$ cat src/rtl/gate_bist_ctrl.sv
// Built-in self-test sequencer for a small combinational gate.
// It walks every input vector in ascending order, holds each for DWELL cycles, then samples and scores the gate output.
module gate_bist_ctrl #(
    parameter int N_IN = 2,
    parameter int DWELL = 4,
    parameter logic [(1<<N_IN)-1:0] EXPECT = 4'b0111
) (
    input  logic            clk,
    input  logic            rst,
    input  logic            start,
    input  logic            abort,
    input  logic            gate_y,
    output logic [N_IN-1:0] vec_out,
    output logic            busy,
    output logic            done,
    output logic            pass,
    output logic [N_IN:0]   fail_cnt,
    output logic [N_IN-1:0] fail_idx
);

    localparam int DW = (DWELL > 1) ? $clog2(DWELL) : 1;
    localparam logic [DW-1:0]   DWELL_LAST = DW'(DWELL - 1);
    localparam logic [N_IN-1:0] LAST_IDX   = N_IN'((1 << N_IN) - 1);

    typedef enum logic [1:0] {
        IDLE,
        APPLY,
        DONE
    } state_t;

    state_t          state;
    state_t          state_next;
    logic [N_IN-1:0] idx;
    logic [DW-1:0]   dwell_cnt;
    logic            first_seen;
    logic [N_IN-1:0] vec_q;
    logic            sample;
    logic            last;
    logic            mismatch;
    logic [N_IN:0]   fail_cnt_next;

    assign sample        = (state == APPLY) && (dwell_cnt == DWELL_LAST);
    assign last          = (idx == LAST_IDX);
    assign mismatch      = (gate_y != EXPECT[idx]);
    assign fail_cnt_next = fail_cnt + {{N_IN{1'b0}}, mismatch};

    always_ff @(posedge clk) begin
        if (rst) begin
            state <= IDLE;
        end else begin
            state <= state_next;
        end
    end

    always_comb begin
        state_next = state;
        case (state)
            IDLE:    if (start) state_next = APPLY;
            APPLY: begin
                if (abort) begin
                    state_next = IDLE;
                end else if (sample && last) begin
                    state_next = DONE;
                end
            end
            DONE:    state_next = IDLE;
            default: state_next = IDLE;
        endcase
    end

    always_comb begin
        busy    = (state == APPLY);
        done    = (state == DONE);
        vec_out = vec_q;
    end

    // Abort wins over the sample/advance action; the partial score is kept but pass stays low.
    always_ff @(posedge clk) begin
        if (rst) begin
            idx        <= '0;
            dwell_cnt  <= '0;
            first_seen <= 1'b0;
            vec_q      <= '0;
            pass       <= 1'b0;
            fail_cnt   <= '0;
            fail_idx   <= '0;
        end else begin
            case (state)
                IDLE: begin
                    if (start) begin
                        idx        <= '0;
                        dwell_cnt  <= '0;
                        first_seen <= 1'b0;
                        vec_q      <= '0;
                        pass       <= 1'b0;
                        fail_cnt   <= '0;
                        fail_idx   <= '0;
                    end
                end
                APPLY: begin
                    if (abort) begin
                        vec_q <= '0;
                        pass  <= 1'b0;
                    end else if (sample) begin
                        fail_cnt  <= fail_cnt_next;
                        dwell_cnt <= '0;
                        if (mismatch && !first_seen) begin
                            fail_idx   <= idx;
                            first_seen <= 1'b1;
                        end
                        if (last) begin
                            vec_q <= '0;
                            pass  <= (fail_cnt_next == '0);
                        end else begin
                            idx   <= idx + 1'b1;
                            vec_q <= idx + 1'b1;
                        end
                    end else begin
                        dwell_cnt <= dwell_cnt + 1'b1;
                    end
                end
                default: begin
                end
            endcase
        end
    end

endmodule
$ cat config.mk
export PLATFORM = ihp-sg13g2
export DESIGN_NAME = gate_bist_ctrl
export DESIGN_NICKNAME = d
export VERILOG_FILES = /design/src/rtl/gate_bist_ctrl.sv
export SDC_FILE = /design/constraint.sdc
export NUM_CORES = 1
export LEC_CHECK = 0
export BUFFER_PORTS_ARGS = -buffer_cell sg13g2_buf_2
export CAP_MARGIN = 10
export CELL_PAD_IN_SITES_DETAIL_PLACEMENT = 0
export CELL_PAD_IN_SITES_GLOBAL_PLACEMENT = 1
export CORE_UTILIZATION = 44
export DETAILED_ROUTE_END_ITERATION = 6
export HOLD_SLACK_MARGIN = 0.03
export PLACE_DENSITY_LB_ADDON = 0.12
export RECOVER_POWER = 100
export SLEW_MARGIN = 10
export SYNTH_ARGS = -nofsm -noshare
export SYNTH_HDL_FRONTEND = slang
export SYNTH_SLANG_ARGS = --single-unit
$ cat constraint.sdc
create_clock -name clk -period 1.49 [get_ports clk]
set_clock_uncertainty 0.15 [all_clocks]
set_input_delay 0.447 -clock clk [delete_from_list [all_inputs] [get_ports clk]]
set_output_delay 0.447 -clock clk [all_outputs]
set_load 0.02 [all_outputs]
$ cat ihp-sg13g2_excerpts/config.mk
# Some lines of ihp-sg13g2/config.mk
# A value set with ?= is a default, which the design's own settings replace.
export DONT_USE_CELLS += \
sg13g2_lgcp_1 \
sg13g2_sighold \
sg13g2_slgcp_1 \
sg13g2_dfrbp_2
export MIN_ROUTING_LAYER    ?= Metal2
export MAX_ROUTING_LAYER    ?= Metal5
$ cat ihp-sg13g2_excerpts/tech.lef
# Some lines of ihp-sg13g2/lef/sg13g2_tech.lef
LAYER Metal1
  TYPE ROUTING ;
  DIRECTION HORIZONTAL ;
  PITCH 0.42 ;
  WIDTH 0.16 ;
END Metal1
LAYER Metal2
  TYPE ROUTING ;
  DIRECTION VERTICAL ;
  PITCH 0.48 ;
  WIDTH 0.20 ;
END Metal2
LAYER Metal3
  TYPE ROUTING ;
  DIRECTION HORIZONTAL ;
  PITCH 0.42 ;
  WIDTH 0.20 ;
END Metal3
LAYER Metal4
  TYPE ROUTING ;
  DIRECTION VERTICAL ;
  PITCH 0.48 ;
  WIDTH 0.20 ;
END Metal4
LAYER Metal5
  TYPE ROUTING ;
  DIRECTION HORIZONTAL ;
  PITCH 0.42 ;
  WIDTH 0.20 ;
END Metal5
# Some lines of ihp-sg13g2/lef/sg13g2_stdcell.lef
SITE CoreSite
  CLASS CORE ;
  SIZE 0.48 BY 3.78 ;
END CoreSite
$ cat ihp-sg13g2_excerpts/setRC.tcl
# Some lines of ihp-sg13g2/setRC.tcl
# Resistance in kohm and capacitance in pF, per um of wire. Final timing uses extracted values instead.
set_layer_rc -layer Metal2 -resistance 2.53519E-03 -capacitance 1.69121E-04
set_layer_rc -layer Metal3 -resistance 1.54329E-03 -capacitance 1.82832E-04
set_layer_rc -layer Metal4 -resistance 6.31424E-04 -capacitance 1.66454E-04
set_layer_rc -layer Metal5 -resistance 6.84051E-04 -capacitance 8.57431E-05
set_wire_rc -signal -resistance 2.07259E-03 -capacitance 1.73072E-04
set_wire_rc -clock -resistance 2.48603E-03 -capacitance 1.44812E-04
$ cat ihp-sg13g2_excerpts/cells.lib
/* An excerpt, not the whole library; the values are those that the flow read. It holds, for a
   selection of cell families, the type with the most instances after synthesis (run 1). Some cells
   of the worst setup path after synthesis (run 1) are included. Delay tables are given for some
   arcs of that path, cut to the rows and columns near its slews and loads. Where several tables fit
   an arc's edges, the slowest sets its delay; tables that set no delay on this path are left out.
   The other tables are samples, cut to their first index points. Other cells, attributes and tables
   are omitted. */
/* ihp-sg13g2/lib/sg13g2_stdcell_typ_1p20V_25C.lib */
library (sg13g2_stdcell_typ_1p20V_25C) {
  delay_model : table_lookup;
  capacitive_load_unit (1,pf);
  leakage_power_unit : "1pW";
  time_unit : "1ns";
  voltage_unit : "1V";
  nom_temperature : 25;
  nom_voltage : 1.2;
  operating_conditions (sg13g2_stdcell_typ_1p20V_25C) {
    process : 1;
    temperature : 25;
    voltage : 1.2;
  }
  lu_table_template (TIMING_DELAY_7x7ds1) {
    variable_1 : input_net_transition;
    variable_2 : total_output_net_capacitance;
  }
  power_lut_template (passive_POWER_7x1ds1) {
    variable_1 : input_transition_time;
  }
  cell (sg13g2_a21oi_1) {
    area : 9.072;
    cell_leakage_power : 114.477;
    pin (Y) {
      direction : "output";
      function : "!((A1*A2)+B1)";
      max_capacitance : 0.3;
    }
    pin (A1) {
      direction : "input";
      capacitance : 0.00301392;
    }
    pin (A2) {
      direction : "input";
      capacitance : 0.00304949;
    }
    pin (B1) {
      direction : "input";
      capacitance : 0.00287829;
    }
  }
  cell (sg13g2_a221oi_1) {
    area : 14.5152;
    pin (Y) {
      direction : "output";
      function : "!((A1*A2)+(B1*B2)+C1)";
      max_capacitance : 0.3;
      timing () {
        related_pin : "B2";
        timing_sense : negative_unate;
        timing_type : combinational;
        when : "(A1 * !A2 * B1 * !C1)";
        cell_rise (TIMING_DELAY_7x7ds1) {
          index_1 ("0.0186, 0.0966, 0.174");
          index_2 ("0.001, 0.0234");
          values ( \
            "0.107336, 0.3069", \
            "0.136267, 0.33759", \
            "0.157489, 0.364341" \
          );
        }
      }
    }
    pin (A1) {
      direction : "input";
      capacitance : 0.00296655;
    }
    pin (A2) {
      direction : "input";
      capacitance : 0.00300247;
    }
    pin (B1) {
      direction : "input";
      capacitance : 0.00292453;
    }
    pin (B2) {
      direction : "input";
      capacitance : 0.00302059;
    }
    pin (C1) {
      direction : "input";
      capacitance : 0.0028559;
    }
  }
  cell (sg13g2_buf_16) {
    area : 45.36;
    pin (X) {
      direction : "output";
      function : "A";
      max_capacitance : 4.8;
      timing () {
        related_pin : "A";
        timing_sense : positive_unate;
        timing_type : combinational;
        cell_rise (TIMING_DELAY_7x7ds1) {
          index_1 ("0.0186, 0.0966");
          index_2 ("0.001, 0.3744");
          values ( \
            "0.0559696, 0.129942", \
            "0.09361, 0.168776" \
          );
        }
      }
    }
    pin (A) {
      direction : "input";
      capacitance : 0.0170499;
    }
  }
  cell (sg13g2_dfrbpq_1) {
    area : 48.9888;
    cell_leakage_power : 510.516;
    pin (Q) {
      direction : "output";
      function : "IQ";
      max_capacitance : 0.3;
    }
    pin (CLK) {
      direction : "input";
      capacitance : 0.00276968;
      internal_power () {
        rise_power (passive_POWER_7x1ds1) {
          index_1 ("0.0186, 0.0966");
          values ( \
            "0.0110468, 0.0106605" \
          );
        }
      }
    }
    pin (D) {
      direction : "input";
      capacitance : 0.00141962;
    }
    pin (RESET_B) {
      direction : "input";
      capacitance : 0.00508666;
    }
    ff (IQ,IQN) {
      clear : "RESET_B'";
      clocked_on : "CLK";
      next_state : "D";
    }
  }
  cell (sg13g2_inv_1) {
    area : 5.4432;
    cell_leakage_power : 63.0032;
    pin (Y) {
      direction : "output";
      function : "!(A)";
      max_capacitance : 0.3;
    }
    pin (A) {
      direction : "input";
      capacitance : 0.00286745;
    }
  }
  cell (sg13g2_nand3_1) {
    area : 9.072;
    cell_leakage_power : 87.1848;
    pin (Y) {
      direction : "output";
      function : "!(A*B*C)";
      max_capacitance : 0.3;
    }
    pin (A) {
      direction : "input";
      capacitance : 0.00287977;
    }
    pin (B) {
      direction : "input";
      capacitance : 0.00300949;
    }
    pin (C) {
      direction : "input";
      capacitance : 0.00297917;
    }
  }
  cell (sg13g2_nor2b_2) {
    area : 12.7008;
    pin (Y) {
      direction : "output";
      function : "!(A+!B_N)";
      max_capacitance : 0.6;
      timing () {
        related_pin : "A";
        timing_sense : negative_unate;
        timing_type : combinational;
        cell_fall (TIMING_DELAY_7x7ds1) {
          index_1 ("0.0186, 0.0966");
          index_2 ("0.001, 0.0468, 0.078");
          values ( \
            "0.0200522, 0.0762119, 0.112291", \
            "0.0392955, 0.122412, 0.161426" \
          );
        }
      }
    }
    pin (A) {
      direction : "input";
      capacitance : 0.00567165;
    }
    pin (B_N) {
      direction : "input";
      capacitance : 0.00268047;
    }
  }
  cell (sg13g2_o21ai_1) {
    area : 9.072;
    cell_leakage_power : 126.64;
    pin (Y) {
      direction : "output";
      function : "!((A1+A2)*B1)";
      max_capacitance : 0.3;
      timing () {
        related_pin : "A1";
        timing_sense : negative_unate;
        timing_type : combinational;
        cell_rise (TIMING_DELAY_7x7ds1) {
          index_1 ("0.0966, 0.174, 0.3294");
          index_2 ("0.001, 0.0234");
          values ( \
            "0.0953483, 0.256032", \
            "0.113884, 0.283765", \
            "0.14018, 0.334521" \
          );
        }
      }
    }
    pin (A1) {
      direction : "input";
      capacitance : 0.00337155;
    }
    pin (A2) {
      direction : "input";
      capacitance : 0.0033406;
    }
    pin (B1) {
      direction : "input";
      capacitance : 0.00320963;
    }
  }
}
Word-level counts from Yosys, hierarchy flattened
Index checks and enable logic that the tools add are counted.

operators by class
  add/subtract/negate cells = 3
  $lt $le $gt $ge = 1
  multiplexer cells = 35
  equal/unequal tests = 13
  reductions and logical operators = 14

operator list
  operator                                                                 count
  2-bit two-way mux                                                        15
  2-bit one-hot mux with 2 select lines                                    5
  5-bit AND reduction                                                      2
  3-bit two-way mux                                                        3
  3-bit by 2-bit inequality test with 1-bit output, second input constant  3
  1-bit two-way mux                                                        8
  4-bit AND reduction                                                      2
  2-bit == test, second input constant                                     3
  2-bit inequality test, second input constant                             3
  3-bit one-hot mux with 2 select lines                                    1
  3-bit AND reduction                                                      2
  2-bit by 1-bit adder with 2-bit output, second input constant            2
  2-bit by 1-bit inequality test with 1-bit output, second input constant  2
  1-bit one-hot mux with 2 select lines                                    2
  3-bit by 1-bit adder with 3-bit output                                   1
  1-bit logical AND                                                        3
  3-bit zero test                                                          1
  2-bit by 3-bit < comparator with 1-bit output, second input constant     1
  1-bit binary-select mux with 2-bit select                                1
  2-bit by 1-bit == test with 1-bit output, second input constant          1
  2-bit zero test                                                          1
  2-bit AND reduction                                                      1
  2-bit nonzero test                                                       1
  1-bit zero test                                                          1
  1-bit inequality test                                                    1

word-level totals
  logic and storage cells = 74
  bits in registers = 15

Logic depth before layout (Yosys ltp)
Gate-level depths: netlist (run 1).

  depth after elaboration = 9
  gate-level depth with buffers = 6

Worst setup path after synthesis (run 1)
Ideal clock, no wire load.

  kind = input to register
  start point = in abort
  end point = reg pass
  required time = 1.211 ns
  cell stages on the path = 5
  arrival time = 1.076 ns
  library setup time = 0.129 ns
  path slack = 0.134 ns
  cells stage by stage = buf_16 > nor2b_2 > a221oi_1 > nand4_1 > o21ai_1

between the ends
  longest elaborated chain between the ends = 2
  elaborated cells between the ends (all ways) = 5
  classes of those cells = eq/ne: 2; mux: 2; reduce/logical: 1

RTL lines
  item                                                                                                    line  text
  start, declared                                                                                         11    input logic abort,
  3-bit by 2-bit inequality test with 1-bit output (no source line) or 1-bit two-way mux (tied branches)  -
  4-bit AND reduction (no source line) or 1-bit one-hot mux with 2 select lines (tied branches)           -
  end signal, assigned                                                                                    113   pass <= (fail_cnt_next == '0);
  end, declared                                                                                           16    output logic pass,

Parallel ways exist; a longest one is shown, timed or not.
A chain may end at the register's enable or synchronous reset.

Worst setup path after layout (run 1)
  start point = reg state[1]
  end point = out busy

between the ends
  longest elaborated chain between the ends = 1

RTL lines
  item                                      line  text
  start, declared                           31    state_t state;
  start signal, assigned                    51    state <= state_next;
  2-bit by 1-bit == test with 1-bit output  72    busy = (state == APPLY);
  end, declared                             14    output logic busy,

No other way between the ends.

Use of the excerpt's cells after synthesis (run 1)
instances and area
  library cell      count  area (µm²)
  dfrbpq_1          15     734.8
  inv_1             10     54.4
  o21ai_1           9      81.6
  a21oi_1           7      63.5
  nand3_1           7      63.5
  buf_16            1      45.4
  a221oi_1          1      14.5
  nor2b_2           1      12.7
  other types (19)  61     642.1
  total             112    1,712.6

Slew, load and delay along the worst setup path after synthesis (run 1)
Ideal clock, no wire load.

launch
  kind = input to register
  input arrival = 0.4470 ns

arc by arc
  library cell  timing arc  edges         slew at the input (ns)  load (pF)  arc delay (ns)
  buf_16        A -> X      rise -> rise  0.0000                  0.0331     0.0533
  nor2b_2       A -> Y      rise -> fall  0.0214                  0.0141     0.0371
  a221oi_1      B2 -> Y     fall -> rise  0.0406                  0.0162     0.2514
  nand4_1       B -> Y      rise -> fall  0.2687                  0.0061     0.1803
  o21ai_1       A1 -> Y     fall -> rise  0.1333                  0.0014     0.1072

at the end point
  arrival time = 1.0763 ns
  required time = 1.2106 ns
  path slack = 0.1344 ns

==> flow_metrics.py, run 1 <==
metrics = {
    "status": {
        "status": "complete, no violations",
    },
    "timing": {
        "tightest_slew_ps": 243,
        "final.setup.tns_ps": 0,
        "period_needed_ps": 1350,
        "min_period_over_period": 0.909,
        "fmax_mhz": 738,
        "fanout_violations": 0,
        "finalMaxSlewViolations": 0,
        "slew_headroom": 0.903,
        "setup_viol": 0,
        "rsz0062_at_grt": "false",
        "hold_violations": 0,
    },
    "synthesis": {
        "yosysWarnings": 1,
        "synth_area_leader_cell": "dfrbpq_1",
        "synth_area_leaders": "dfrbpq_1 (43%), o21ai_1 (4.8%), a21o_1 (3.7%), a21oi_1 (3.7%), nand3_1 (3.7%)",
        "synthDistinctLibCells": 27,
        "yosysSeqAreaShare": 0.429,
        "avgSynthCellArea_um2": 15.3,
        "synth_top_area_share": 0.429,
        "syn-cell-area_um2": 1710,
        "syn_inst": 112,
        "ys_ff_latch": 15,
    },
    "power": {
        "sw_frac_of_total": 0.177,
        "p_leak_nw": 113,
        "peakVddDrop_mv": 7.94,
        "intPower_mw": 0.646,
        "p_switching_mw": 0.139,
        "clkPwrFrac": 0.210,
        "cellPowerDensity_nw_per_um2": 397,
        "combPwrFrac": 0.085,
        "power_mw": 0.785,
        "power.share.sequential": 0.705,
    },
    "critical_path": {
        "ff2ff_setup_slack_ps": 190,
        "arrival_ps": 760,
        "r2r-start": "state[0]$_SDFFE_PP0P_",
        "r2r_cells": 5,
        "crit_required_ps": 890,
        "endpoint_kind": "output port",
        "start_kind": "flop",
        "cp-startpoint": "state[1]$_SDFFE_PP0P_",
        "critical_path_peak_fanout": 6,
        "timing.rr.end": "pass$_SDFFE_PP0P_",
        "critPathKind": "reg -> out",
    },
    "global_route": {
        "grt_pass1_wl_mm": 5.33,
        "grt_pass1_vias": 895,
        "grt_max_degree": 9,
        "grt.overflow.total": 0,
        "grt_usage": 0.0532,
        "antenna_found_initial": 0,
    },
    "die": {
        "die_area_um2": 9480,
        "fp.dieW_um": 97.4,
        "rows": 16,
        "die_y_um": 97.4,
        "core_um2": 3740,
        "io-pin-count": 15,
        "initial_utilization": 0.457,
        "taps": 0,
    },
    "hold_path": {
        "hp-start": "vec_out[0]$_SDFFE_PP0P_",
        "holdPathEnd": "vec_out[0]$_SDFFE_PP0P_",
        "min_path_cells": 2,
        "hold_class": "reg -> reg",
    },
    "placement": {
        "hpwl_mm": 2.41,
        "placed_cell_area_um2": 1920,
        "io_buffers": 14,
        "place_congestion": 0.451,
    },
    "layout": {
        "finish.instance_area_um2": 1980,
        "area_delta_synth_final_pct": 15.6,
        "diodes": 0,
        "final_common_cell": "buf_1",
        "final_cell_mix": "buf_1 (18), dfrbpq_1 (15), tiehi (15)",
        "drive_above_1_share": 0.0789,
        "post-route-util": 0.529,
        "final_nets": 158,
    },
    "drt": {
        "dr.pass1.iters": 3,
        "post_drt_wl_per_cell_um": 20.8,
        "drt_wl_total_mm": 3.15,
        "first_iter_violations": 37,
        "viasPerCell": 5.67,
        "num_vias": 862,
        "drc_errors": 0,
        "postRouteAntennaNets": 0,
    },
    "cts": {
        "clk_latency_ps": 190,
        "numCtsBuffers": 5,
        "cts_tree": "done",
        "clock-root-buffer": "buf_2",
        "clock_path_buffers": 2,
        "cts.htree.levels": 2,
        "path_clk_slew_ps": 50,
        "cts.sink_count": 15,
    },
    "flow_run": {
        "maxCapViolations": 0,
    },
}
==> Yosys cell counts (all sizes together) <==
cell type	n
a221oi	1
nand3	7
tiehi	1
nor4	1
dfrbpq	15
nor2	6
nand2b	6
a21oi	7
o21ai	9
and2	3
nand3b	4
xor2	1
nor3	6
and3	1
nand4	4
and4	1
nor2b	4
a21o	5
nand2	7
a22oi	4
inv	10
mux2	3
xnor2	3
buf	3
==> logic make-up after synthesis <==
family          Yosys count  synth area share
compound gates           26             0.156
buf+inv                  13            0.0689
other cells               1           0.00424
mux                       3            0.0318
flops                    15             0.429
xor+xnor                  4            0.0339
simple gates             50             0.277
==> critical path, stage by stage, from the launching register on <==
cell	delay, ps
dfrbpq_1	220
nand2b_2	140
inv_1	80
buf_2	120
==> worst max-delay path by stage <==
stage	end
after floorplan	pass$_SDFFE_PP0P_
after global placement	pass$_SDFFE_PP0P_
after detailed placement	pass$_SDFFE_PP0P_
after CTS	busy
after global routing	busy
final	busy
==> stage by stage <==
step,hold slack [ps],cells,setup slack [ps]
after CTS,158,149,26.7
after global placement,138,143,98.3
after detailed placement,145,143,73.9
final,152,152,135
after global routing,180,152,49.1
after floorplan,150,126,134
==> per-layer routing <==
metal	wire [µm]	GRT usage	share of wire	up-vias
Metal1	-	-	-	468
Metal2	1810	0.145	0.57	384
Metal3	1290	0.0769	0.41	10
Metal4	48	0	0.015	0
Metal5	0	0	0	-
==> power by group through the flow <==
stage	registers, mW	clock network, mW	logic, mW
3_5_place_dp	0.562	0	0.0652
6_report	0.554	0.165	0.0667
2_1_floorplan	0.562	0	0.0487
4_1_cts	0.553	0.173	0.0653
5_1_grt	0.553	0.196	0.0752
3_3_place_gp	0.562	0	0.0647
==> flip-flops by register name, summed over array words and instances (netlist names) <==
name        cells
pass            1
state           2
fail_idx        2
first_seen      1
idx             2
fail_cnt        3
dwell_cnt       2
vec_out         2
==> final cells by class <==
class                   instances  area [µm²]
clock buffers                   5        45.4
clock inverters                 1        5.44
fillers                       236        1770
inverters                      10        54.4
multi-input cells              83         855
flip-flops and latches         15         735
tie cells                      15         109
repair buffers                 23         176
==> timing repair <==
| action | in CTS | in global routing |
|---|---|---|
| hold buffers | 0 | 0 |
| gates resized for setup | 0 | 1 |
| setup buffers | 0 | 3 |
| endpoints found under the setup margin | 0 | 1 |
(Power assumes the default switching activity.)
==> inputs of run 2 (changes only) <==
==> constraint.sdc (replaced) <==
create_clock -name clk -period 1.49 [get_ports clk]
set_clock_uncertainty 0.15 [all_clocks]
set_input_delay 0.447 -clock clk [delete_from_list [all_inputs] [get_ports clk]]
set_output_delay 0.447 -clock clk [all_outputs]
set_load 0.05 [all_outputs]
==> run 2 against run 1 <==
Effect of this change:
- hold slack better by 8.3 ps
- combinational power shrank 3%
- sequential power is essentially flat
- highest routed layer unchanged
==> flow_metrics.py, run 2 (synthesis results as in run 1) <==
metrics = {
    "status": {
        "status": "complete, no violations",
    },
    "power": {
        "peakVddDrop_mv": 4.34,
        "cellPowerDensity_nw_per_um2": 401,
        "p_leak_nw": 115,
    },
    "timing": {
        "hold_violations": 0,
        "setup_viol": 0,
        "rsz0062_at_grt": "false",
        "period_needed_ps": 1390,
        "slew_headroom": 0.897,
        "finalMaxSlewViolations": 0,
        "fanout_violations": 0,
        "fmax_mhz": 722,
        "min_period_over_period": 0.930,
        "final.setup.tns_ps": 0,
        "tightest_slew_ps": 258,
    },
    "layout": {
        "area_delta_synth_final_pct": 14.2,
        "final_nets": 155,
        "diodes": 0,
        "drive_above_1_share": 0.0872,
        "largest_reg_flops": 3,
        "regMostFlops": "fail_cnt",
        "final_common_cell": "tiehi",
        "final_cell_mix": "tiehi (15), dfrbpq_1 (14), buf_1 (14)",
        "instances_no_fill": 149,
    },
    "die": {
        "initial_utilization": 0.457,
        "die_y_um": 97.4,
        "io-pin-count": 15,
        "fp.dieW_um": 97.4,
        "taps": 0,
        "rows": 16,
        "core_um2": 3740,
        "die_area_um2": 9480,
    },
    "drt": {
        "num_vias": 848,
        "viasPerCell": 5.69,
        "post_drt_wl_per_cell_um": 20.5,
        "dr.pass1.iters": 4,
        "first_iter_violations": 60,
        "postRouteAntennaNets": 0,
        "drc_errors": 0,
        "drt_wl_total_mm": 3.05,
    },
    "placement": {
        "io_buffers": 14,
        "dp_cells": 143,
        "place_congestion": 0.451,
        "hpwl_mm": 2.39,
    },
    "global_route": {
        "grt_max_degree": 9,
        "grt_pass1_vias": 881,
        "grt_usage": 0.0513,
        "antenna_found_initial": 0,
        "grt.overflow.total": 0,
        "grt_pass1_wl_mm": 5.14,
    },
    "flow_run": {
        "maxCapViolations": 0,
    },
    "cts": {
        "numCtsBuffers": 5,
        "clock-root-buffer": "buf_2",
        "cts.sink_count": 15,
        "cts.hold.buffers_added": 0,
        "cts.htree.levels": 2,
        "clock_path_buffers": 2,
        "cts_tree": "done",
        "path_clk_slew_ps": 50,
        "clk_latency_ps": 190,
    },
    "critical_path": {
        "r2r_cells": 5,
        "r2r-start": "state[1]$_SDFFE_PP0P_",
        "critical_path_peak_fanout": 6,
        "cp-startpoint": "state[1]$_SDFFE_PP0P_",
        "critPathKind": "reg -> out",
        "endpoint_kind": "output port",
        "timing.rr.end": "fail_cnt[1]$_SDFFE_PP0P_",
        "start_kind": "flop",
        "ff2ff_setup_slack_ps": 280,
        "crit_required_ps": 890,
        "arrival_ps": 790,
        "endpoint": "busy",
    },
    "hold_path": {
        "hold_class": "reg -> reg",
    },
}
-- run 2: worst min path at each step --
stage,start,to,slack (ps),cells after the start
floorplan,first_seen$_SDFFE_PP0P_,first_seen$_SDFFE_PP0P_,150,2
global placement,vec_out[1]$_SDFFE_PP0P_,vec_out[1]$_SDFFE_PP0P_,140,2
detailed placement,vec_out[1]$_SDFFE_PP0P_,vec_out[1]$_SDFFE_PP0P_,150,2
CTS,vec_out[0]$_SDFFE_PP0P_,vec_out[0]$_SDFFE_PP0P_,170,2
global route,vec_out[1]$_SDFFE_PP0P_,vec_out[1]$_SDFFE_PP0P_,190,2
finish,vec_out[0]$_SDFFE_PP0P_,vec_out[0]$_SDFFE_PP0P_,160,2
-- run 2: critical path: stages (launching register included) --
cell and delay [ps]:
dfrbpq_1 220, nand2b_1 120, inv_1 90, buf_2 170
-- run 2: power by group --
group          internal [mW]  switching (mW)
Sequential             0.551         0.00617
Combinational         0.0264          0.0386
Clock                 0.0683          0.0937
-- run 2: layout make-up --
type | count | area [µm²]
clock inverter | 1 | 5.44
inverter | 10 | 54.4
tie | 15 | 109
timing repair buffer | 20 | 156
fill | 242 | 1790
sequential | 15 | 737
multi-input combinational | 83 | 849
clock buffer | 5 | 45.4
-- run 2: what timing repair did --
item	in CTS	in global routing
setup buffers	0	0
endpoints found under the setup margin	0	1
resized for setup	0	1
-- run 2: through the flow --
step | instance area (µm²) | hold WS, ps | power (mW) | utilization | setup slack (ps)
after floorplan | 1810 | 150 | 0.614 | - | 134
after global placement | 1920 | 139 | 0.629 | 0.514 | 98.3
after detailed placement | 1920 | 152 | 0.629 | 0.514 | 117
after CTS | 1970 | 167 | 0.792 | 0.527 | 66.3
after global routing | 1960 | 187 | 0.821 | 0.522 | 13.3
final | 1960 | 161 | 0.784 | 0.522 | 104
-- run 2: layer usage --
metal / GRT usage / vias to the layer above / wire, µm
Metal1: - / 462 / -
Metal3: 0.0781 / 13 / 1210
Metal2: 0.134 / 373 / 1760
Metal5: 0 / - / 0
Metal4: 0 / 0 / 76
==> inputs of run 3 (changes only) <==
==> constraint.sdc (replaced) <==
create_clock -name clk -period 1.4 [get_ports clk]
set_clock_uncertainty 0.15 [all_clocks]
set_input_delay 0.42 -clock clk [delete_from_list [all_inputs] [get_ports clk]]
set_output_delay 0.42 -clock clk [all_outputs]
set_load 0.05 [all_outputs]
==> run 3 against run 2 <==
Effect of this change:
- sequential power grew 6.5%
- first-iteration DRC count shrank 6.7%
- clock power grew 3%
- register-to-register slack lost 60 ps
- clock-buffer cell count is the same
- largest cell class unchanged
- largest power group unchanged
- power grew 5.9%
- setup slack lost 20 ps
- wire length shrank 3.9%
- die area is the same
==> flow_metrics.py, run 3 (synthesis results as in run 1) <==
metrics = {
    "global_route": {
        "grt_pass1_wl_mm": 4.98,
        "grt_usage": 0.0490,
        "grt_max_degree": 9,
        "grt_pass1_vias": 886,
        "grt.overflow.total": 0,
        "antenna_found_initial": 0,
    },
    "layout": {
        "multi_input_area_um2": 849,
        "diodes": 0,
        "ff_latch_area_um2": 738,
        "regMostFlops": "fail_cnt",
        "finish.instance_area_um2": 1970,
        "final_common_cell": "buf_1",
        "area_delta_synth_final_pct": 14.9,
        "final_nets": 156,
        "fill_cells": 239,
        "drive_above_1_share": 0.0867,
        "largest_reg_flops": 3,
        "final_cell_mix": "buf_1 (16), tiehi (15), dfrbpq_1 (13)",
    },
    "placement": {
        "place_congestion": 0.452,
        "placed_cell_area_um2": 1930,
        "io_buffers": 14,
        "hpwl_mm": 2.32,
        "pre_cts_ws_ps": 50.6,
    },
    "die": {
        "initial_utilization": 0.457,
        "die_area_um2": 9480,
        "taps": 0,
        "die_y_um": 97.4,
        "core_um2": 3740,
        "io-pin-count": 15,
        "rows": 16,
        "fp.dieW_um": 97.4,
    },
    "critical_path": {
        "critPathKind": "reg -> out",
        "r2r_cells": 4,
        "crit_required_ps": 830,
        "start_kind": "flop",
        "crit_path_max_incr_delay_ps": 230,
        "arrival_ps": 750,
        "endpoint_kind": "output port",
        "crit_chain": "nand2b_1 > inv_1 > buf_4",
        "critical_path_peak_fanout": 8,
        "cp_slowest_cell": "dfrbpq_2",
    },
    "drt": {
        "viasPerCell": 5.53,
        "drt_wl_total_mm": 2.93,
        "dr.pass1.iters": 4,
        "post_drt_wl_per_cell_um": 19.6,
        "wl_metal3_mm": 1.24,
        "first_iter_violations": 56,
        "postRouteAntennaNets": 0,
        "num_vias": 830,
        "route.metal4.wl_um": 17,
        "drc_errors": 0,
        "metal2Wirelength_mm": 1.67,
    },
    "timing": {
        "period_needed_ps": 1320,
        "hold_violations": 0,
        "rsz0062_at_grt": "false",
        "final.setup.tns_ps": 0,
        "min_period_over_period": 0.939,
        "tightest_slew_ps": 247,
        "finalMaxSlewViolations": 0,
        "fmax_mhz": 760,
        "fanout_violations": 0,
        "fin_ws_ps": 84.8,
        "setup_viol": 0,
        "slew_headroom": 0.901,
    },
    "hold_path": {
        "hold_class": "reg -> reg",
        "min_path_cells": 2,
    },
    "cts": {
        "clock-root-buffer": "buf_2",
        "cts.hold.buffers_added": 0,
        "post-cts-setup-buffer-count": 0,
        "path_clk_slew_ps": 50,
        "cts.htree.levels": 2,
        "cts.sink_count": 15,
        "numCtsBuffers": 5,
        "cts_tree": "done",
        "clock_path_buffers": 2,
        "clk_latency_ps": 190,
    },
    "power": {
        "p_leak_nw": 114,
        "peakVddDrop_mv": 5.27,
        "power_mw": 0.830,
        "cellPowerDensity_nw_per_um2": 422,
    },
    "flow_run": {
        "maxCapViolations": 0,
    },
    "status": {
        "status": "complete, no violations",
    },
}
run 3: cell type report:
cell class                 instances  share of cell area
clock buffer                       5              0.0230
clock inverter                     1             0.00276
inverter                          10              0.0276
multi-input combinational         83               0.431
sequential                        15               0.375
tie                               15              0.0553
timing repair buffer              21              0.0848
run 3: critical path, delay by kind of cell, from the launching register on:
family        cells  cell delay (ps)
flops             1              230
buf+inv           2              240
simple gates      1               80
run 3: stage by stage:
stage | utilization | cells | hold slack [ps]
final | 0.526 | 150 | 147
after global routing | 0.526 | 150 | 169
after CTS | 0.529 | 150 | 153
after detailed placement | 0.515 | 144 | 140
after global placement | 0.515 | 144 | 137
after floorplan | - | 126 | 150
run 3: repair_timing:
| item | 4_1_cts | 5_1_grt |
|---|---|---|
| endpoints found under the hold margin | 0 | 0 |
| endpoints found under the setup margin | 0 | 2 |
| gates resized for setup | 0 | 3 |
run 3: path summary, 6_finish.rpt:
check                                             start                  endpoint  slack, ps
worst max register to register      idx[1]$_SDFFE_PP0P_  fail_idx[0]$_SDFFE_PP0P_        220
worst min register to register  vec_out[1]$_SDFFE_PP0P_   vec_out[1]$_SDFFE_PP0P_        150
worst min-delay path            vec_out[1]$_SDFFE_PP0P_   vec_out[1]$_SDFFE_PP0P_        150
worst max-delay path              state[0]$_SDFFE_PP0P_                      busy         80
run 3: power breakdown:
group          internal [mW]  switching [mW]
sequential             0.587         0.00651
clock                 0.0725          0.0945
combinational         0.0291          0.0409
run 3: metal layers:
metal / vias to the layer above / part of all wire / GRT usage
Metal4: 0 / 0.0058 / 0
Metal5: - / 0 / 0
Metal2: 362 / 0.57 / 0.126
Metal3: 4 / 0.42 / 0.0765
Metal1: 464 / - / -
